[src/rtl/buzzer_seq.sv]
// Multi-channel buzzer sequencer: per-channel CONT / PERIODIC / BURST pattern engines.
// Optional BUZZER_SEQ_MIX_EN adds a registered, one-cycle-delayed OR of all channels on mix_out.
module buzzer_seq #(
  parameter int CHANNELS = 4,
  parameter int CNT_W    = 32,
  parameter int REP_W    = 8,
  localparam int CH_W    = (CHANNELS > 1) ? $clog2(CHANNELS) : 1
) (
  input  logic                  clk,
  input  logic                  reset,
  input  logic [CHANNELS-1:0]   enable,
  input  logic                  cfg_wr,
  input  logic [CH_W-1:0]       cfg_ch,
  input  logic [1:0]            cfg_mode,
  input  logic [CNT_W-1:0]      cfg_on,
  input  logic [CNT_W-1:0]      cfg_off,
  input  logic [REP_W-1:0]      cfg_repeat,
  output logic [CHANNELS-1:0]   buzzer_out,
  output logic [CHANNELS-1:0]   active,
  output logic [CHANNELS-1:0]   done,
  output logic                  mix_out,
  output logic [2*CHANNELS-1:0] state_dbg
);

  // Configuration interface: cfg_wr is a single-cycle strobe with no ready;
  // it is accepted on every edge it is high and the cfg_* fields are sampled with it.

  typedef enum logic [1:0] {
    S_IDLE = 2'd0,
    S_ON   = 2'd1,
    S_OFF  = 2'd2,
    S_DONE = 2'd3
  } state_t;

  localparam logic [1:0] MODE_OFF      = 2'd0;
  localparam logic [1:0] MODE_CONT     = 2'd1;
  localparam logic [1:0] MODE_PERIODIC = 2'd2;
  localparam logic [1:0] MODE_BURST    = 2'd3;

  for (genvar i = 0; i < CHANNELS; i++) begin : g_ch
    state_t           state_q, state_d;
    logic [1:0]       mode_q;
    logic [CNT_W-1:0] on_q, off_q, cnt_q, cnt_d;
    logic [REP_W-1:0] rep_q, rem_q, rem_d;
    logic             out_q, done_q;
    logic             cfg_hit;

    assign cfg_hit = cfg_wr && (cfg_ch == CH_W'(i));

    // cnt holds remaining cycles minus one, so a phase of length N never needs N itself
    always_comb begin
      state_d = state_q;
      cnt_d   = cnt_q;
      rem_d   = rem_q;
      if (!enable[i] || (mode_q == MODE_OFF) || cfg_hit) begin
        state_d = S_IDLE;
      end else begin
        case (state_q)
          S_IDLE: begin
            if (mode_q == MODE_CONT) begin
              state_d = S_ON;
            end else if ((mode_q == MODE_BURST) && (rep_q == '0)) begin
              state_d = S_DONE;
            end else if ((on_q == '0) && (off_q == '0)) begin
              state_d = S_IDLE;
            end else if (on_q == '0) begin
              if (mode_q == MODE_BURST) begin
                state_d = S_DONE;
              end else begin
                state_d = S_OFF;
                cnt_d   = off_q - 1'b1;
              end
            end else begin
              state_d = S_ON;
              cnt_d   = on_q - 1'b1;
              rem_d   = rep_q;
            end
          end
          S_ON: begin
            if (mode_q != MODE_CONT) begin
              if (cnt_q != '0) begin
                cnt_d = cnt_q - 1'b1;
              end else if ((mode_q == MODE_BURST) && (rem_q <= REP_W'(1))) begin
                state_d = S_DONE;
              end else begin
                if (mode_q == MODE_BURST) rem_d = rem_q - 1'b1;
                if (off_q != '0) begin
                  state_d = S_OFF;
                  cnt_d   = off_q - 1'b1;
                end else begin
                  cnt_d = on_q - 1'b1;
                end
              end
            end
          end
          S_OFF: begin
            if (cnt_q != '0) begin
              cnt_d = cnt_q - 1'b1;
            end else if (on_q != '0) begin
              state_d = S_ON;
              cnt_d   = on_q - 1'b1;
            end else begin
              cnt_d = off_q - 1'b1;
            end
          end
          S_DONE: state_d = S_DONE;
          default: state_d = S_IDLE;
        endcase
      end
    end

    always_ff @(posedge clk) begin
      if (reset) begin
        state_q <= S_IDLE;
        mode_q  <= MODE_OFF;
        on_q    <= '0;
        off_q   <= '0;
        rep_q   <= '0;
        cnt_q   <= '0;
        rem_q   <= '0;
        out_q   <= 1'b0;
        done_q  <= 1'b0;
      end else begin
        state_q <= state_d;
        cnt_q   <= cnt_d;
        rem_q   <= rem_d;
        if (cfg_hit) begin
          mode_q <= cfg_mode;
          on_q   <= cfg_on;
          off_q  <= cfg_off;
          rep_q  <= cfg_repeat;
        end
        out_q  <= (state_d == S_ON);
        done_q <= (state_d == S_DONE) && (state_q != S_DONE);
      end
    end

    assign buzzer_out[i]       = out_q;
    assign active[i]           = (state_q == S_ON) || (state_q == S_OFF);
    assign done[i]             = done_q;
    assign state_dbg[2*i +: 2] = state_q;
  end

`ifdef BUZZER_SEQ_MIX_EN
  logic mix_q;

  always_ff @(posedge clk) begin
    if (reset) mix_q <= 1'b0;
    else       mix_q <= |buzzer_out;
  end

  assign mix_out = mix_q;
`else
  assign mix_out = 1'b0;
`endif

endmodule

[config.mk]
export PLATFORM = ihp-sg13g2
export DESIGN_NAME = buzzer_seq
export DESIGN_NICKNAME = d
export VERILOG_FILES = /design/src/rtl/buzzer_seq.sv
export SDC_FILE = /design/constraint.sdc
export NUM_CORES = 2
export LEC_CHECK = 0
export BUFFER_PORTS_ARGS = -buffer_cell sg13g2_buf_2
export CAP_MARGIN = 20
export CORE_ASPECT_RATIO = 1.75
export CORE_MARGIN = 17
export CORE_UTILIZATION = 42
export DETAILED_ROUTE_END_ITERATION = 16
export PLACE_DENSITY = 0.7
export SYNTH_ARGS = -nofsm -noshare
export SYNTH_HDL_FRONTEND = slang
export SYNTH_SLANG_ARGS = --single-unit
[constraint.sdc]
create_clock -name clk -period 3.4 [get_ports clk]
set_input_delay 0.68 -clock clk [delete_from_list [all_inputs] [get_ports clk]]
set_output_delay 0.68 -clock clk [all_outputs]
set_load 0.05 [all_outputs]
# Word level (Yosys, flattened, before mapping)
# Index checks and enable logic that the tools add are counted.
op_classes:
  addsub: 16
  order_cmp: 4
  eq_ne: 79
  muxes: 136
  n_bitwise: 4
  reduce_logical: 85
op_table:
  columns: ["cell", "count"]
  rows:
  - ["two-way mux 32 bit", 44]
  - ["one-hot mux 32 bit (3 select lines)", 4]
  - ["nonzero test 32 bit", 12]
  - ["subtractor 32 x 1 -> 32 bit (second input constant)", 12]
  - ["logical NOT 32 bit", 8]
  - ["two-way mux 8 bit", 32]
  - ["two-way mux 2 bit", 44]
  - ["!= test 2 bit (second input constant)", 36]
  - ["one-hot mux 8 bit (2 select lines)", 4]
  - ["AND reduction 10 bit", 4]
  - ["== test 2 bit (second input constant)", 18]
  - ["<= comparator 8 x 1 -> 1 bit (second input constant)", 4]
  - ["logical NOT 8 bit", 4]
  - ["one-hot mux 2 bit (4 select lines)", 4]
  - ["AND reduction 8 bit", 4]
  - ["subtractor 8 x 1 -> 8 bit (second input constant)", 4]
  - ["== test 2 x 1 -> 1 bit (second input constant)", 13]
  - ["!= test 3 bit (second input constant)", 8]
  - ["logical AND 1 bit", 20]
  - ["logical NOT 2 bit", 9]
  - ["logical OR 1 bit", 12]
  - ["nonzero test 3 bit", 4]
  - ["!= test 2 x 1 -> 1 bit (second input constant)", 4]
  - ["nonzero test 2 bit", 4]
  - ["3 further kinds", 12]
totals:
  regBits: 472
  inputBits: 83
  output_inout_bits: 21

# Logic depth before layout (Yosys ltp)
depth:
  ltp_word: 10
  mapped_depth: 16
  mapped_depth_nobuf: 9

# Worst setup path before layout
# No wires, ideal clock.
synth_timing:
  path_type: "input-to-reg"
  from: "input port cfg_ch[0]"
  to: "register g_ch[2].cnt_q[30]"
  setup_time_ns: 0.139
  arrival_time_ns: 1.813
  t_required_ns: 3.261
  slack_ns: 1.448
  path_stages: 10
  path_cell_list: "buf_1 > or2_1 > buf_1 > nand2_1 > nor4_1 > and3_1 > buf_2 > buf_1 > o21ai_1 > a221oi_1"
synth_between:
  elab_chain_len: 5
synth_lines:
  columns: ["item", "line", "text"]
  rows:
  - ["start: declaration", "13", "input logic [CH_W-1:0] cfg_ch,"]
  - ["== test 2 bit", "48", "assign cfg_hit = cfg_wr && (cfg_ch == CH_W'(i));"]
  - ["logical AND 1 bit", "48", null]
  - ["logical OR 1 bit", "55", "if (!enable[i] || (mode_q == MODE_OFF) || cfg_hit) begin"]
  - ["inverter 1 bit (no line)", null, null]
  - ["AND reduction 8 bit (no line)", null, null]
  - ["end signal: assignment", "125", "cnt_q <= cnt_d;"]
  - ["end: declaration", "43", "logic [CNT_W-1:0] on_q, off_q, cnt_q, cnt_d;"]
# No other way between the ends.
# A chain may end at the register's enable or synchronous reset.

# Final worst setup path
layout_timing:
  from: "register g_ch[2].cnt_q[14]"
  to: "register g_ch[2].cnt_q[13]"
layout_between:
  elab_chain_len: 4
  word_cells_on_any_way: 7
  classes_between: "eq/ne (1); mux (4); reduce/logical (2)"
layout_lines:
  columns: ["item", "line", "text"]
  rows:
  - ["nonzero test 32 bit (*)", "81, 97", null]
  - ["two-way mux 32 bit", "81", "if (cnt_q != '0) begin"]
  - ["two-way mux 32 bit", "80", "if (mode_q != MODE_CONT) begin"]
  - ["one-hot mux 32 bit (3 select lines)", "58", "case (state_q)"]
# Every way passes the cells marked *; elsewhere a longest branch is shown, timed or not. The select of a mux whose other input is x is not followed.

==> key figures <==
Floorplan
  – Initial core utilization: 0.423
  – Row count: 128
  – Die Ht: between 500 and 600 um
  – Width of the chip: 312 um
  – Core area: 0.134 mm^2
  – Die area: around 0.16 mm^2
  – Tap cells: 0
  – I/O Pins: 104

STA
  – Setup WS post-layout: between 0.7 and 0.8 ns
  – Minimum clock period: 2.62 ns
  – Finish-stage setup viols: 0
  – Rel. slew slack: 0.757
  – Pins over their fanout limit: 1
  – Setup TNS: 0 ns
  – Period utilization: 0.772
  – Worst Skew: roughly 0.012 ns
  – Final Hold Viols: 0
  – RSZ-0062 raised after global routing: no
  – Worst-Margin Slew: 0.609 ns
  – Slew Viols, Final: 0
  – FMAX: 381 MHz

Drt
  – TritonRoute pass-1 iters: 6
  – Via Count: 30561
  – DRC: 0
  – Initial DRC count: between 2000 and 3000
  – Antenna-violating nets left: 0
  – Drt wl/cell: 32.8 um
  – Final WL: 147000 um
  – Vias per inst: just under 7

Clock network
  – Clock Root Buffer: buf_16
  – CTS Buffer Depth: 3
  – Clock edge transition at the registers on the reported setup and hold paths: 0.03 ns
  – H-Tree Depth: 4
  – CTS sink cnt: 472
  – CTS tree: built
  – Num CTS Buffers: 76
  – Postcts setup bufs: 0
  – Clock latency on the worst-skew pair: 0.33 ns
  – Post-cts sizing count: 0
  – Hold_buf cts: 0

GRT
  – Metal4 Use GR: 0.0183
  – Metal2 usage: 0.306
  – Metal3 Use GR: 0.151
  – GR peak layer: Metal2
  – Global route overflow: 0
  – Global-route wire length before repair: 213000 um
  – Initial antenna violation count: 1
  – Largest net degree at the start of global routing: 17
  – GRT Total Usage: 0.114
  – Vias in the first global route: 27841

Placed design
  – GP Congestion: 0.566
  – HPWL after DPL: 116000 um
  – Port bufs: 102
  – Worst slack, placed: 0.750 ns

Synthesis
  – Cells after synthesis: 4077
  – Register area share after synthesis: 0.406
  – Cell Area, Synth: 0.0569 mm^2
  – Post-synthesis cell type count: 41
  – Synth Warn #: 1
  – Syn Area/Cell: 14.0 um^2
  – Synthesized flop and latch total: 472
  – Synth Flop Type: dfrbpq_1

Setup path
  – Setup CP Type: reg -> reg
  – Crit. End Element: register
  – WP buf/inv: 2
  – Nature of the critical path startpoint: register
  – Critical path fanouts, max: 8
  – CP max-delay cell: a221oi_1
  – Worst path max stage delay: 0.42 ns
  – Top Family by Delay on Critical Path: simple AND/OR/NAND/NOR gates
  – CP arrival: 2.81 ns
  – Worst path required time: 3.58 ns
  – Reg2reg setup slack: between 0.7 and 0.8 ns
  – Cell chain of the critical path: nor4_1, nand4_1, or2_1, or4_1, a221oi_1, buf_1, buf_1, a22oi_1, a221oi_1

Final layout
  – Antenna Cells: 0
  – Fillers: 8200
  – Layout Nets: between 4000 and 5000
  – Area grow syn2layout: 8.96%
  – Share of cells above drive strength 1: 0.0551

Job
  – Max-cap violations: 0

Power and ir drop
  – Pwr Density: approximately 250 mW/mm^2
  – Worst vdd ir: 5.47 mV
  – Leakage: between 4000 and 5000 nW

Outcome
  – Violated checks: max-fanout violations
  – Outcome: finished with violations

Hold path
  – Hold Crit Class: reg -> reg
==> area by class of cell <==
class                   count  area, um^2  area share
clock buffers              81        3670      0.0592
inverters                  63         350     0.00565
multi-input cells        2969       28300       0.456
flip-flops and latches    472       23100       0.373
tie cells                 473        3430      0.0553
repair buffers            405        3150      0.0507
==> worst reg2reg max path, stage delays in order, from the launching register on <==
cell and delay, ns:
dfrbpq_1 0.22, nor4_1 0.31, nand4_1 0.35, or2_1 0.27, or4_1 0.24, a221oi_1 0.42
buf_1 0.26, buf_1 0.19, a22oi_1 0.09, a221oi_1 0.13
==> cells by family after synthesis <==
| family | count (synthesis) | synth area share |
|---|---|---|
| and+or+nand+nor | 1670 | 0.253 |
| AOI/OAI and AO/OA | 1061 | 0.183 |
| buffers and inverters | 634 | 0.0964 |
| DFF | 472 | 0.406 |
| xor gates and xnor gates | 223 | 0.0569 |
| muxes | 15 | 0.00478 |
| other | 2 | 0.000255 |
==> sequential cells by signal, summed over array words and instances, names as in the netlist <==
signal,cells
g_ch.cnt_q,128
g_ch.off_q,128
g_ch.on_q,128
g_ch.rem_q,32
g_ch.rep_q,32
g_ch.mode_q,8
g_ch.state_q,8
g_ch.done_q,4
g_ch.out_q,4
==> path summary, 6_finish.rpt <==
kind | start | endpoint | cells past startpoint
max | g_ch[2].cnt_q[14] | g_ch[2].cnt_q[13] | 9
min | g_ch[1].cnt_q[1] | g_ch[1].cnt_q[1] | 2
max reg2reg | g_ch[2].cnt_q[14] | g_ch[2].cnt_q[13] | 9
min reg2reg | g_ch[1].cnt_q[1] | g_ch[1].cnt_q[1] | 2
==> cells in the mapped netlist (15+ instances only) <==
| master | count | area share |
|---|---|---|
| a21o_1 | 29 | 0.0065 |
| a21oi_1 | 495 | 0.079 |
| a221oi_1 | 94 | 0.024 |
| a22oi_1 | 72 | 0.014 |
| and2_1 | 44 | 0.0070 |
| buf_1 | 400 | 0.051 |
| buf_2 | 104 | 0.017 |
| buf_4 | 39 | 0.0099 |
| buf_8 | 25 | 0.010 |
| dfrbpq_1 | 472 | 0.41 |
| inv_1 | 59 | 0.0056 |
| mux2_1 | 15 | 0.0048 |
| nand2_1 | 752 | 0.096 |
| nand2b_1 | 76 | 0.012 |
| nand3_1 | 75 | 0.012 |
| nand4_1 | 31 | 0.0059 |
| nor2_1 | 211 | 0.027 |
| nor2b_1 | 71 | 0.011 |
| nor3_1 | 148 | 0.024 |
| nor4_1 | 86 | 0.016 |
| nor4_2 | 19 | 0.0073 |
| o21ai_1 | 367 | 0.058 |
| or2_1 | 36 | 0.0057 |
| or3_1 | 28 | 0.0062 |
| or4_1 | 37 | 0.0094 |
| xnor2_1 | 105 | 0.027 |
| xor2_1 | 118 | 0.030 |
==> cell usage in the layout (no fill, tap or decap), drive strengths merged <==
cell type	instances
nor3	156
xnor2	105
mux2	15
or2	36
nand3	75
nor2b	71
o21ai	367
nor4	105
a22oi	72
xor2	118
and3	10
a221oi	94
nor2	221
nand2	755
or3	29
inv	63
or4	38
buf	486
a21o	29
and2	44
nand3b	11
nand4	31
a21oi	499
nand2b	77
and4	11
tiehi	472
tielo	1
dfrbpq	472
==> per-stage QoR <==
step,hold slack [ns],power (mW),utilization,instance area [um^2],cells
after CTS,0.301,15.4,0.461,62000,4463
after floorplan,0.275,9.63,-,60300,4548
after detailed placement,0.295,10.2,0.434,58400,4382
after global placement,0.290,10.2,0.434,58400,4382
after global routing,0.322,15.9,0.461,62000,4463
final,0.300,15.4,0.461,62000,4463
==> layer usage <==
metal	vias to the layer above	share of wire	routed length, um
Metal1	14485	-	-
Metal4	41	0.11	16300
Metal5	-	0.0027	402
Metal2	14286	0.51	75000
Metal3	1749	0.37	54800
==> power by group <==
part           total, mW  internal [mW]  switching [mW]
registers           7.84           7.72           0.123
logic               2.33          0.783            1.55
clock network       5.25           3.46            1.79
total               15.4           12.0            3.46
Power figures use the tool's default switching activity.
